==> src/rtl/fp_mult_arbiter_pkg.sv <==
// Shared constants for the FP multiplier arbiter: sequencer states,
// multiplier state codes and the operand width helper.
package fp_mult_arbiter_pkg;

  localparam logic [1:0] ARB    = 2'd0;
  localparam logic [1:0] ISSUE  = 2'd1;
  localparam logic [1:0] BUSY   = 2'd2;
  localparam logic [1:0] RESULT = 2'd3;

  localparam logic [1:0] FPM_IDLE      = 2'd0;
  localparam logic [1:0] FPM_COMPUTING = 2'd1;
  localparam logic [1:0] FPM_POST      = 2'd2;

  function automatic int fpmWidth(input int mbits, input int ebits);
    return mbits + ebits + 1;
  endfunction

endpackage

==> src/rtl/fp_mult_arbiter_picker.sv <==
// Combinational round-robin picker: first requester at or after ptr,
// found by scanning a doubled request vector over the window [ptr, ptr+NREQ).
module fpm_rr_picker
#(
  parameter int NREQ = 4,
  parameter int IDW  = 2
)
(
  input  logic [NREQ-1:0] req,
  input  logic [IDW-1:0]  ptr,
  output logic [NREQ-1:0] grant,
  output logic [IDW-1:0]  gidx,
  output logic            any
);

  logic [2*NREQ-1:0] dbl;
  int pos;

  // Scanning downward lets the lowest in-window hit overwrite earlier ones.
  always_comb begin
    dbl   = {req, req};
    grant = '0;
    gidx  = '0;
    any   = 1'b0;
    pos   = 0;
    for (int j = 2*NREQ-1; j >= 0; j--) begin
      if (dbl[j] && (j >= int'(ptr)) && (j < int'(ptr) + NREQ)) begin
        pos        = (j >= NREQ) ? j - NREQ : j;
        grant      = '0;
        grant[pos] = 1'b1;
        gidx       = IDW'(pos);
        any        = 1'b1;
      end
    end
  end

endmodule

==> src/rtl/fp_mult_arbiter.sv <==
// Round-robin sequencer sharing one external 3-cycle FP multiplier among
// NREQ requesters; returns each product tagged with its requester index.
module fp_mult_arbiter
  import fp_mult_arbiter_pkg::*;
#(
  parameter int MBITS = 3,
  parameter int EBITS = 4,
  parameter int NREQ  = 4,
  parameter int IDW   = 2,
  localparam int W    = fpmWidth(MBITS, EBITS)
)
(
  input  logic              clock,
  input  logic              reset_n,
  input  logic [NREQ-1:0]   req,
  input  logic [NREQ*W-1:0] opa,
  input  logic [NREQ*W-1:0] opb,
  output logic [NREQ-1:0]   ack,
  output logic              busy,
  output logic              res_valid,
  output logic [IDW-1:0]    res_id,
  output logic [W-1:0]      res_z,
  output logic              fpm_start,
  output logic [W-1:0]      fpm_x,
  output logic [W-1:0]      fpm_y,
  input  logic [1:0]        fpm_state,
  input  logic [W-1:0]      fpm_z
);

  logic [1:0]      state;
  logic [IDW-1:0]  ptr;
  logic [NREQ-1:0] grant;
  logic [IDW-1:0]  gidx;
  logic            any;
  logic            grantNow;

  fpm_rr_picker #(.NREQ(NREQ), .IDW(IDW)) picker (
    .req   (req),
    .ptr   (ptr),
    .grant (grant),
    .gidx  (gidx),
    .any   (any)
  );

  // The multiplier has no reset, so a grant also waits for it to drain.
  assign grantNow  = reset_n && (state == ARB) && (fpm_state == FPM_IDLE) && any;
  assign ack       = grantNow ? grant : '0;
  assign busy      = (state != ARB);
  assign fpm_start = (state == ISSUE);
  assign res_valid = (state == RESULT);
  assign res_z     = fpm_z;

  always_ff @(posedge clock or negedge reset_n) begin
    if (!reset_n) begin
      state  <= ARB;
      ptr    <= '0;
      fpm_x  <= '0;
      fpm_y  <= '0;
      res_id <= '0;
    end else begin
      case (state)
        ARB: begin
          if (grantNow) begin
            fpm_x  <= opa[int'(gidx)*W +: W];
            fpm_y  <= opb[int'(gidx)*W +: W];
            res_id <= gidx;
            state  <= ISSUE;
          end
        end
        ISSUE: state <= BUSY;
        BUSY: begin
          if (fpm_state == FPM_POST) state <= RESULT;
        end
        RESULT: begin
          ptr   <= (res_id == IDW'(NREQ-1)) ? '0 : res_id + 1'b1;
          state <= ARB;
        end
        default: state <= ARB;
      endcase
    end
  end

endmodule

==> config.mk <==
export PLATFORM = ihp-sg13g2
export DESIGN_NAME = fp_mult_arbiter
export DESIGN_NICKNAME = d
export VERILOG_FILES = /design/src/rtl/fp_mult_arbiter_pkg.sv /design/src/rtl/fp_mult_arbiter_picker.sv /design/src/rtl/fp_mult_arbiter.sv
export SDC_FILE = /design/constraint.sdc
export NUM_CORES = 1
export LEC_CHECK = 0
export BUFFER_PORTS_ARGS = -buffer_cell sg13g2_buf_2
export CORE_UTILIZATION = 30
export CTS_BUF_LIST = sg13g2_buf_8
export DETAILED_ROUTE_END_ITERATION = 6
export PLACE_DENSITY_LB_ADDON = 0.15
export SYNTH_ARGS = -nofsm -noshare
export SYNTH_HDL_FRONTEND = slang
export SYNTH_SLANG_ARGS = --single-unit
==> constraint.sdc <==
create_clock -name clock -period 1.2 [get_ports clock]
set_input_delay 0.12 -clock clock [delete_from_list [all_inputs] [get_ports clock]]
set_output_delay 0.12 -clock clock [all_outputs]
set_load 0.005 [all_outputs]
* Word level (Yosys, flattened, before mapping)
Cells that the tools add are included.
** Storage, ports and cells
- Bits in registers :: 22
- Input port bits :: 80
- Output and inout bits :: 33
- Word-level logic and storage cells :: 75
** Cells by class
- $add $sub $neg :: 2
- Order comparisons :: 11
- Equal/unequal tests :: 7
- Shift operators :: 2
- Muxes and demuxes :: 29
- Reductions and logical operators :: 19
** Operators with widths (count)
- $lt A4 B32 Y1 const A :: 3
- $lt A3 B32 Y1 const A :: 2
- $shiftx A32 B6 Y8 :: 2
- $mux W4 :: 9
- $lt A1 B32 Y1 const A :: 1
- $lt A2 B32 Y1 const A :: 1
- $mux W2 :: 11
- $logic_and A1 B1 Y1 :: 14
- $eq A2 B2 Y1 const B :: 4
- $mux W1 :: 8
- $pmux W2 S4 :: 1
- $add A2 B3 Y4 const B :: 1
- $ge A1 B2 Y1 const A :: 2
- $logic_not A2 Y1 :: 2
- $lt A3 B4 Y1 const A :: 1
- $ne A2 B2 Y1 const B :: 2
- $reduce_and A2 Y1 :: 2
- $add A2 B1 Y2 const B :: 1
- $eq A2 B1 Y1 const B :: 1
- $ge A2 B2 Y1 const A :: 1
- $reduce_bool A2 Y1 :: 1

* Logic depth before layout (Yosys ltp)
Gate-level depths: netlist of run 1.
- Depth after elaboration :: 14
- Gate-level depth with buffers :: 7
- Gate-level depth less buffers :: 5

* By module
From an unflattened synthesis of run 1, not the netlist that was laid out.
** Second synthesis, totals
- Cells, all modules :: 127
- Area total of the unflattened synthesis :: 2770.6 um2
** By module, submodules not included
- fp_mult_arbiter :: instances 1, cells each 94, area an instance 2447.6 um2, seq. area each 1077.8 um2
- fpm_rr_picker :: instances 1, cells each 33, area an instance 322.9 um2, seq. area each 0.0 um2

* Worst setup path before layout of run 1
Ideal clock, no wire load.
- Path kind :: register to register
- Start :: register state[0]
- End :: register fpm_x[1]
- Setup time :: 0.119 ns
- Arrival :: 0.986 ns
- Required time :: 1.081 ns
- Slack :: 0.095 ns
- Cell stages (with the launch flop) :: 8
- Buffers on the path :: 2
- Period minus slack after synthesis :: 1.105 ns
- Path through :: dfrbpq_1 > nor4_2 > and3_1 > buf_8 > o21ai_1 > buf_4 > and2_1 > a21o_1
** On the way
- Word-level cells in the longest chain between the ends :: 5
** Ends and longest elaborated chain
- from (decl) :: line fp_mult_arbiter.sv:30 : logic [1:0] state;
- from (signal assigned) :: line fp_mult_arbiter.sv:55 : state <= ARB;
- from (signal assigned) :: line fp_mult_arbiter.sv:67 : state <= ISSUE;
- from (signal assigned) :: line fp_mult_arbiter.sv:70 : ISSUE: state <= BUSY;
- $logic_not A2 Y1 (*) :: line fp_mult_arbiter.sv:46, fp_mult_arbiter.sv:61
- $logic_and A1 B1 Y1 (3 in a row) :: line fp_mult_arbiter.sv:46 : assign grantNow = reset_n && (state == ARB) && (fpm_state == FPM_IDLE) && any;
- $reduce_and A2 Y1 (no line) (*)
- to (signal assigned) :: line fp_mult_arbiter.sv:64 : fpm_x <= opa[int'(gidx)*W +: W];
- to (decl) :: line fp_mult_arbiter.sv:24 : output logic [W-1:0] fpm_x,
Every way passes the cells marked *; elsewhere a longest branch is shown, timed or not.
A chain may end at the register's enable or synchronous reset.

* Final worst setup path of run 1
- Start :: register ptr[1]
- End :: register fpm_x[6]
** On the way
- Word-level cells in the longest chain between the ends :: 13
- Elaborated cells on any way between the ends :: 42
- Those cells by class :: 1 x add/sub; 11 x order compare; 1 x shift; 16 x mux; 13 x reduce/logical
** Ends and longest elaborated chain
- from (decl) :: line fp_mult_arbiter.sv:31 : logic [IDW-1:0] ptr;
- from (signal assigned) :: line fp_mult_arbiter.sv:75 : ptr <= (res_id == IDW'(NREQ-1)) ? '0 : res_id + 1'b1;
- parallel branches: the longest is 13 deep, another holds $lt A4 B32 Y1
Parallel ways; which one is timed is not known.

==> metrics.cfg, run 1 <==
[floorplanning]
rows = 26
design.die.area_sq_um = 19000
taps = 0
core_sq_um = 10000
die_h_um = 138
start_util_pct = 31.6
pin_count = 113
die_width_um = 138

[timing]
drv_fanout = 0
fin_skew_ps = 3.11
drv_slew = 0
finalHoldViolCount = 0
setup_ws_ps = 52.3
rsz0062_at_grt = yes
setup_viol = 0
fmax_mhz = 871
fin_crit_sh_pct = 95.6
hold_slack_ps = 175
fin_crit_ps = 1150
worst_slew_pin_slew_ps = 225
max_slew_margin_pct = 91.0
tns_ps = 0

[worst_setup_path]
worst-path-max-fanout = 8
cp-end-kind = flip-flop
start_kind = flip-flop
reg2reg_depth = 7
crit_type = reg2reg
required_ps = 1230
ff2ff_setup_slack_ps = 50
rr_endpoint = fpm_x[6]
crit_arrival_ps = 1170
r2r_start = ptr[1]

[detailed_routing]
wl_um = 9790
ant_nets = 0
dr.pass1.iters = 4
drt_iter0_markers = 125
drc_errors = 0
viasPerCell = 5.66
wire_per_inst_um = 26.0
vias = 2132

[global_routing]
grt_pass1_vias = 2247
grt_max_degree = 9
use_metal2_pct = 17.0
antenna_found_initial = 0
grt-ovfl-total = 0
grt_usage_pct = 6.89
top_usage_layer = Metal2
use_metal4_pct = 0.0243
grt_first_pass_wirelength_um = 14700
use_metal3_pct = 11.2

[synthesis]
synth_area_sq_um = 3180
synth_warnings = 1
dominantRegCellSynth = dfrbpq_1
synth.top_cell.area_share_pct = 33.9
synthMostInstantiatedCell = o21ai_1
ys_seq_elements = 22
ys_types = 26
synth_top_area_cell = dfrbpq_1
synth_top_cells_by_area = dfrbpq_1, o21ai_1, nand3_1
syn_inst = 236
ys_top_cells_by_count = o21ai_1, nand3_1, dfrbpq_1, buf_1, a21o_1
syn-num-nets = 316
yosysSeqAreaShare_pct = 33.9
syn_avg_cell_area_sq_um = 13.5

[pwr]
vdd_drop_max_uv = 8820
leakage_uw = 0.361
total_power_uw = 3790
p_per_area_nw_per_um2 = 812

[clocking]
cts.sinks = 22
h-tree-depth = 2
ctsHoldBuffers = 0
cts_root_buf = buf_8
clock_latency_ps = 140
cts.clk_slew.worst_paths_ps = 30
cts_inserted_buffers = 5
cts_tree = done
cts_max_path_buffers = 2

[placed_design]
routabilityCongestion = 0.545
port_buffers = 96
dp_hpwl_um = 8180
dp_slack_ps = -82.1
dp_cells = 357

[finish]
multi_input_area_sq_um = 1830
drive_above_1_share_pct = 38.2
fillers = 662
area_delta_synth_final_pct = 46.7
seq_area_sq_um = 1080
final_cells = 377
antennaDiodeCount = 0
layout.nets = 457

[run_status]
status = complete, no violations

[flow_run]
cap_violations = 0

[worst_hold_path]
min_from = fpm_state[1]
holdPathEnd = state[0]
hp-class = in2reg
hold_depth = 3

-- power breakdown --
| group | switching (uW) | internal (uW) | total [uW] |
|---|---|---|---|
| sequential | 143 | 1490 | 1630 |
| clock | 195 | 312 | 507 |
| combinational | 783 | 864 | 1650 |
| total | 1120 | 2660 | 3790 |
-- flip-flops by register name, summed over array words and instances, names as in the netlist --
| signal | cells |
|---|---|
| state | 2 |
| res_id | 2 |
| ptr | 2 |
| fpm_y | 8 |
| fpm_x | 8 |
-- through the flow --
step                util [%]  cell area (sq um)
floorplan                  -               3180
global placement        42.6               4280
detailed placement      42.6               4280
CTS                     44.6               4480
global route            46.4               4660
finish                  46.4               4660
-- cells in the final DEF, fill, tap and decap left out, drive strengths merged --
cell type  instances
a221oi            12
nor2b             15
or4                3
a21o              17
a22oi              1
or2                3
o21ai             49
xor2               2
dfrbpq            22
or3                1
buf              168
nor3               3
nand2b             7
nand3b             1
and3               2
nand3             29
a21oi             10
inv                7
nor4               3
and2               8
nor2               8
nand2              6
-- worst max-delay path, stage by stage, from the launching register on --
cell,delay [ps]
dfrbpq_2,210
buf_8,90
nand2_1,50
a221oi_1,200
o21ai_1,180
buf_4,130
and2_1,80
a21o_1,100
-- worst max path at each step --
stage	startpoint	to	slack, ps	depth (start not counted)
after floorplan	state[0]	fpm_x[1]	100	7
after global placement	req[3]	fpm_y[2]	-70	9
after detailed placement	req[3]	fpm_x[2]	-80	9
after CTS	state[1]	ack[1]	2	7
after global routing	ptr[1]	fpm_x[5]	-30	7
final	ptr[1]	fpm_x[6]	50	7
-- cell families after synthesis --
family,share of synthesized area (%)
compound gates,29.5
xor+xnor,0.914
simple gates,26.9
flops,33.9
buf+inv,8.74
-- timing repair --
item                       CTS  global route
pin swaps                    3            19
resized for setup            6            21
setup endpoints to repair   10            21
setup buffers                7             7
-- layer usage --
layer   wire [um]  up-vias  share of wire (%)
Metal1          -     1146                  -
Metal5         15        -               0.15
Metal4        207        2                2.1
Metal2       5160      945                 53
Metal3       4410       39                 45
-- cell type report --
| class | instances | area share, % |
|---|---|---|
| Multi-Input combinational cell | 180 | 39.4 |
| Inverter | 5 | 0.623 |
| Clock inverter | 2 | 0.234 |
| Sequential cell | 22 | 23.2 |
| Timing Repair Buffer | 163 | 34.0 |
| Clock buffer | 5 | 2.53 |
No activity file was read; power rests on OpenSTA's default activity.
==> run 2, diff against run 1 <==
Settings changed: CAP_MARGIN from default to 20, GPL_TIMING_DRIVEN from default to 0.
==> run 2 against run 1 <==
Net effect:
- the flow now finishes with violations (negative setup slack)
- sequential cell count unchanged
- sequential share of layout area decreased by 1.4 points
- final area increased by 6.8%
- clock-buffer cell count unchanged
- power increased by 4.1%
- wire length increased by 11%
- largest cell class is now buffers
==> metrics.cfg, run 2 (synthesis results as in run 1) <==
[worst_setup_path]
cp-end-kind = flip-flop
worst-path-max-fanout = 8  ; unchanged
crit_slowest_cell = or3_1
required_ps = 1210  ; -20 ps
crit_type = reg2reg
crit_arrival_ps = 1300  ; +130 ps
crit_path_cell_trace = nor4_2 > buf_1 > nand3_1 > or3_1 > buf_2 > buf_8 > a21o_1 > o21ai_1
crit_path_max_incr_delay_ps = 200  ; about the same
start_kind = flip-flop

[timing]
setup_viol = 18  ; +18
hold_slack_ps = 176  ; +0.430 ps
rsz0062_at_grt = yes
drv_slew = 0  ; unchanged
drv_fanout = 0  ; unchanged
tns_ps = -906  ; -906 ps
fin_crit_ps = 1280  ; +137 ps
finalHoldViolCount = 0  ; unchanged
fin_skew_ps = 2.82  ; -0.284 ps
fmax_mhz = 778  ; -11%
worst_slew_pin_slew_ps = 257  ; +31.8 ps
fin_crit_sh_pct = 107  ; +11 points
max_slew_margin_pct = 89.8  ; -1.3 points
setup_ws_ps = -84.7  ; -137 ps

[pwr]
total_power_uw = 3940  ; +4.1%
p_per_area_nw_per_um2 = 791  ; -2.6%
vdd_drop_max_uv = 5830  ; -34%
leakage_uw = 0.351  ; -2.8%

[clocking]
clock_latency_ps = 140  ; about the same
cts.sinks = 22  ; unchanged
cts.clk_slew.worst_paths_ps = 30  ; about the same
h-tree-depth = 2  ; unchanged
cts_root_buf = buf_8
cts_max_path_buffers = 2  ; unchanged
cts_tree = done
cts_inserted_buffers = 5  ; unchanged
ctsHoldBuffers = 0  ; unchanged

[global_routing]
grt_pass1_vias = 2393  ; +6.5%
grt_usage_pct = 7.51  ; +0.62 points
grt_first_pass_wirelength_um = 16100  ; +9.6%
grt-ovfl-total = 0  ; unchanged
grt_max_degree = 9  ; unchanged
antenna_found_initial = 0  ; unchanged

[floorplanning]
die_width_um = 138  ; unchanged
rows = 26  ; unchanged
start_util_pct = 31.6  ; unchanged
die_h_um = 138  ; unchanged
design.die.area_sq_um = 19000  ; unchanged
taps = 0  ; unchanged
core_sq_um = 10000  ; unchanged
pin_count = 113  ; unchanged

[detailed_routing]
drt_iter0_markers = 133  ; +6.4%
wl_um = 10900  ; +11%
ant_nets = 0  ; unchanged
vias = 2260  ; +6.0%
dr.pass1.iters = 4  ; unchanged
viasPerCell = 5.74  ; +1.4%
wire_per_inst_um = 27.7  ; +6.5%
drc_errors = 0  ; unchanged

[finish]
layout_common_cells = buf_2, o21ai_1, buf_1
final_common_cell = buf_2
antennaDiodeCount = 0  ; unchanged
area_delta_synth_final_pct = 56.7
multi_input_area_sq_um = 1850  ; +1.1%
seq_area_sq_um = 1090  ; +0.17%
layout.nets = 474  ; +3.7%
reg_top3 = fpm_x: 8 flops, fpm_y: 8 flops
fillers = 620  ; -6.3%
finish.utilization_pct = 49.5  ; +3.2 points
final_area_sq_um = 4980  ; +6.8%
drive_above_1_share_pct = 41.6  ; +3.4 points

[run_status]
status = finished, violations left
failed_checks = negative setup slack

[placed_design]
dp_hpwl_um = 8650  ; +5.7%
placed_cell_area_sq_um = 4290  ; +0.38%
port_buffers = 104  ; +8.3%
routabilityCongestion = 0.576  ; +5.6%

[flow_run]
cap_violations = 0  ; unchanged

[worst_hold_path]
hp-class = in2reg

[run 2: worst max-delay path: cells and delay by family, from the launching register on]
| family | cells | cell delay [ps] |
|---|---|---|
| simple gates | 3 | 500 |
| buf+inv | 3 | 300 |
| flops | 1 | 180 |
| compound gates | 2 | 170 |
[run 2: worst paths after layout]
kind	slack, ps	startpoint	cells after the start	end
max	-80	state[0]	8	fpm_y[7]
min	180	fpm_state[1]	3	state[0]
max reg2reg	-80	state[0]	8	fpm_y[7]
min reg2reg	330	res_id[0]	2	res_id[0]
max in group asynchronous	670	reset_n	2	fpm_x[6]
min in group asynchronous	200	reset_n	1	fpm_y[3]
[run 2: cell type report]
| cell class | instances | area share [%] |
|---|---|---|
| multi-input combinational | 180 | 37.3 |
| inverter | 5 | 0.656 |
| buffer | 26 | 5.47 |
| timing repair buffer | 154 | 32.2 |
| clock buffer | 5 | 2.37 |
| sequential | 22 | 21.8 |
| clock inverter | 2 | 0.219 |
[run 2: power breakdown]
group | switching, uW | total, uW | internal [uW]
registers | 153 | 1640 | 1490
clock network | 201 | 513 | 312
logic | 830 | 1780 | 954
total | 1180 | 3940 | 2760
[run 2: what timing repair did]
item | in CTS | in global routing
resized for setup | 62 | 13
gates cloned | 0 | 0
setup buffers | 19 | 9
setup endpoints to repair | 22 | 20
pin swaps | 16 | 12
[run 2: per-stage QoR]
step,cells,worst slack (ps)
4_1_cts,386,-67.0
3_5_place_dp,364,-835
2_1_floorplan,236,95.2
3_3_place_gp,340,-138
6_report,394,-84.7
5_1_grt,394,-147
[run 2: metal layers]
| layer | global-route usage (%) | wire, um | vias to the layer above |
|---|---|---|---|
| Metal1 | - | - | 1180 |
| Metal2 | 18.1 | 5610 | 1039 |
| Metal3 | 12.6 | 5090 | 41 |
| Metal4 | 0 | 198 | 0 |
| Metal5 | 0 | 0 | - |
==> run 3, diff against run 2 <==
Settings changed: SKIP_LAST_GASP from default to 1.
Clock period 1.2 ns to 1.5 ns, I/O delays scaled along.
==> run 3 against run 2 <==
Net effect:
- the run now ends clean
- worst hold slack improved by 29 ps
- power decreased by 25%
- sequential power decreased by 20%
- highest routed layer unchanged
- via count decreased by 4.0%
- largest cell class is now multi-input gates
- critical path depth unchanged
==> metrics.cfg, run 3 (synthesis results as in run 1) <==
[timing]
finalHoldViolCount = 0  ; unchanged
fin_crit_sh_pct = 94.5
fin_skew_ps = 2.85  ; +0.0325 ps
hold_slack_ps = 205  ; +29.2 ps
worst_slew_pin_slew_ps = 254  ; -2.51 ps
drv_fanout = 0  ; unchanged
setup_viol = 0  ; -18
fin_crit_ps = 1420
rsz0062_at_grt = no
drv_slew = 0  ; unchanged
max_slew_margin_pct = 89.9  ; +0.10 points
fmax_mhz = 705

[detailed_routing]
vias = 2170  ; -4.0%
drc_errors = 0  ; unchanged
wl_um = 10500  ; -3.7%
dr.pass1.iters = 6  ; +2
drt_iter0_markers = 150  ; +13%
wire_per_inst_um = 27.7  ; about the same
ant_nets = 0  ; unchanged
viasPerCell = 5.73  ; -0.18%

[finish]
fillers = 650  ; +4.8%
reg_top3 = fpm_x: 8 flops, fpm_y: 8 flops
finish.utilization_pct = 45.3  ; -4.2 points
area_delta_synth_final_pct = 43.4
layout.nets = 459  ; -3.2%
layout_common_cells = buf_2, o21ai_1, buf_1
drive_above_1_share_pct = 36.4  ; -5.2 points
antennaDiodeCount = 0  ; unchanged
final_common_cell = buf_2

[floorplanning]
core_sq_um = 10000  ; unchanged
taps = 0  ; unchanged
rows = 26  ; unchanged
pin_count = 113  ; unchanged
design.die.area_sq_um = 19000  ; unchanged
die_width_um = 138  ; unchanged
die_h_um = 138  ; unchanged
start_util_pct = 31.6  ; unchanged

[global_routing]
grt_usage_pct = 7.32  ; -0.19 points
grt-ovfl-total = 0  ; unchanged
grt_pass1_vias = 2307  ; -3.6%
use_metal2_pct = 17.6  ; -0.46 points
use_metal3_pct = 12.3  ; -0.31 points
use_metal4_pct = 0  ; unchanged
grt_first_pass_wirelength_um = 15700  ; -2.6%
antenna_found_initial = 0  ; unchanged
top_usage_layer = Metal2
grt_max_degree = 9  ; unchanged

[worst_setup_path]
cp-end-kind = output port
cp_top_family = buffers and inverters
worst-path-max-fanout = 8  ; unchanged
reg2reg_depth = 9  ; +1
rr_endpoint = fpm_x[4]
crit_path_max_incr_delay_ps = 210  ; about the same
required_ps = 1350  ; +140 ps
crit_slowest_cell = dfrbpq_2
crit_type = reg2out
r2r_start = state[0]
ff2ff_setup_slack_ps = 100  ; +180 ps
critical_path_depth = 8  ; unchanged
start_kind = flip-flop
cp.buffers_inverters = 5  ; +2
crit_arrival_ps = 1270  ; -30 ps
crit_path_cell_trace = nor4_2 > and3_1 > buf_8 > buf_4 > buf_2 > buf_8 > and2_1 > buf_2

[placed_design]
port_buffers = 104  ; unchanged
dp_hpwl_um = 8650  ; unchanged
routabilityCongestion = 0.576  ; unchanged

[clocking]
cts_tree = done
ctsHoldBuffers = 0  ; unchanged
cts_inserted_buffers = 5  ; unchanged
cts_max_path_buffers = 2  ; unchanged
cts.clk_slew.worst_paths_ps = 30  ; about the same
cts.sinks = 22  ; unchanged
cts_root_buf = buf_8
clock_latency_ps = 140  ; about the same
h-tree-depth = 2  ; unchanged

[pwr]
p_switching_uw = 904  ; -24%
share_comb_of_total_power_pct = 42.2  ; -3.1 points
intPower_uw = 2070  ; -25%
p_per_area_nw_per_um2 = 653  ; -18%
sw_frac_of_total_pct = 30.4  ; +0.38 points
clock_power_share_pct = 13.8  ; +0.8 points
p_seq_share_pct = 44.1  ; +2.4 points
leakage_uw = 0.366  ; +4.3%
vdd_drop_max_uv = 4010  ; -31%

[flow_run]
cap_violations = 0  ; unchanged

[run_status]
status = complete, no violations

[worst_hold_path]
hold_depth = 3  ; unchanged
holdPathEnd = state[0]
min_from = fpm_state[1]
hp-class = in2reg

-- run 3: final cells by class --
type	instances	area, sq um	share of cell area, %
Inverter	5	27.2	0.598
Buffer	29	254	5.58
Sequential cell	22	1080	23.7
Clock buffer	5	118	2.59
Clock inverter	2	10.9	0.239
Multi-Input combinational cell	180	1830	40.1
Timing Repair Buffer	136	1240	27.1
-- run 3: worst register-to-register path, stage delays in order, from the launching register on --
cell      delay [ps]
dfrbpq_2         210
nor4_2           190
and3_1           180
buf_8             80
buf_4            110
o21ai_1           70
buf_4            100
buf_1            140
and2_1           100
a21o_1           110
-- run 3: power by group through the flow --
stage	sequential [uW]	combinational, uW	clock [uW]
after global routing	1340	1390	445
after global placement	1300	1140	0
final	1310	1250	409
after detailed placement	1310	1210	0
after floorplan	1290	697	0
after CTS	1310	1230	424
-- run 3: metrics by stage --
step	setup TNS (ps)	instance area, sq um	power, uW	std cells	setup slack (ps)
final	0	4550	2970	379	82.5
after global routing	0	4550	3170	379	3.49
after CTS	-29.1	4470	2960	373	-29.1
after detailed placement	-7740	4290	2520	364	-565
after global placement	0	4120	2440	340	102
after floorplan	0	3180	1990	236	395
-- run 3: what timing repair did --
action | CTS | global route
pin swaps | 2 | 5
hold endpoints to repair | 0 | 0
setup buffers | 3 | 6
resized for setup | 10 | 12
endpoints found under the setup margin | 17 | 17
-- run 3: worst max path at each step --
stage	slack, ps	to	startpoint
floorplan	400	fpm_x[1]	state[0]
global placement	100	ack[1]	reset_n
detailed placement	-570	fpm_x[6]	reset_n
CTS	-30	ack[1]	state[0]
global route	3	ack[1]	state[0]
finish	80	ack[1]	state[0]
-- run 3: routing by layer --
layer   wire length [um]  vias to the layer above  part of all wire, %
Metal1                 -                     1147                    -
Metal4               141                        0                  1.3
Metal2              5400                      987                   51
Metal5                 0                        -                    0
Metal3              4950                       36                   47
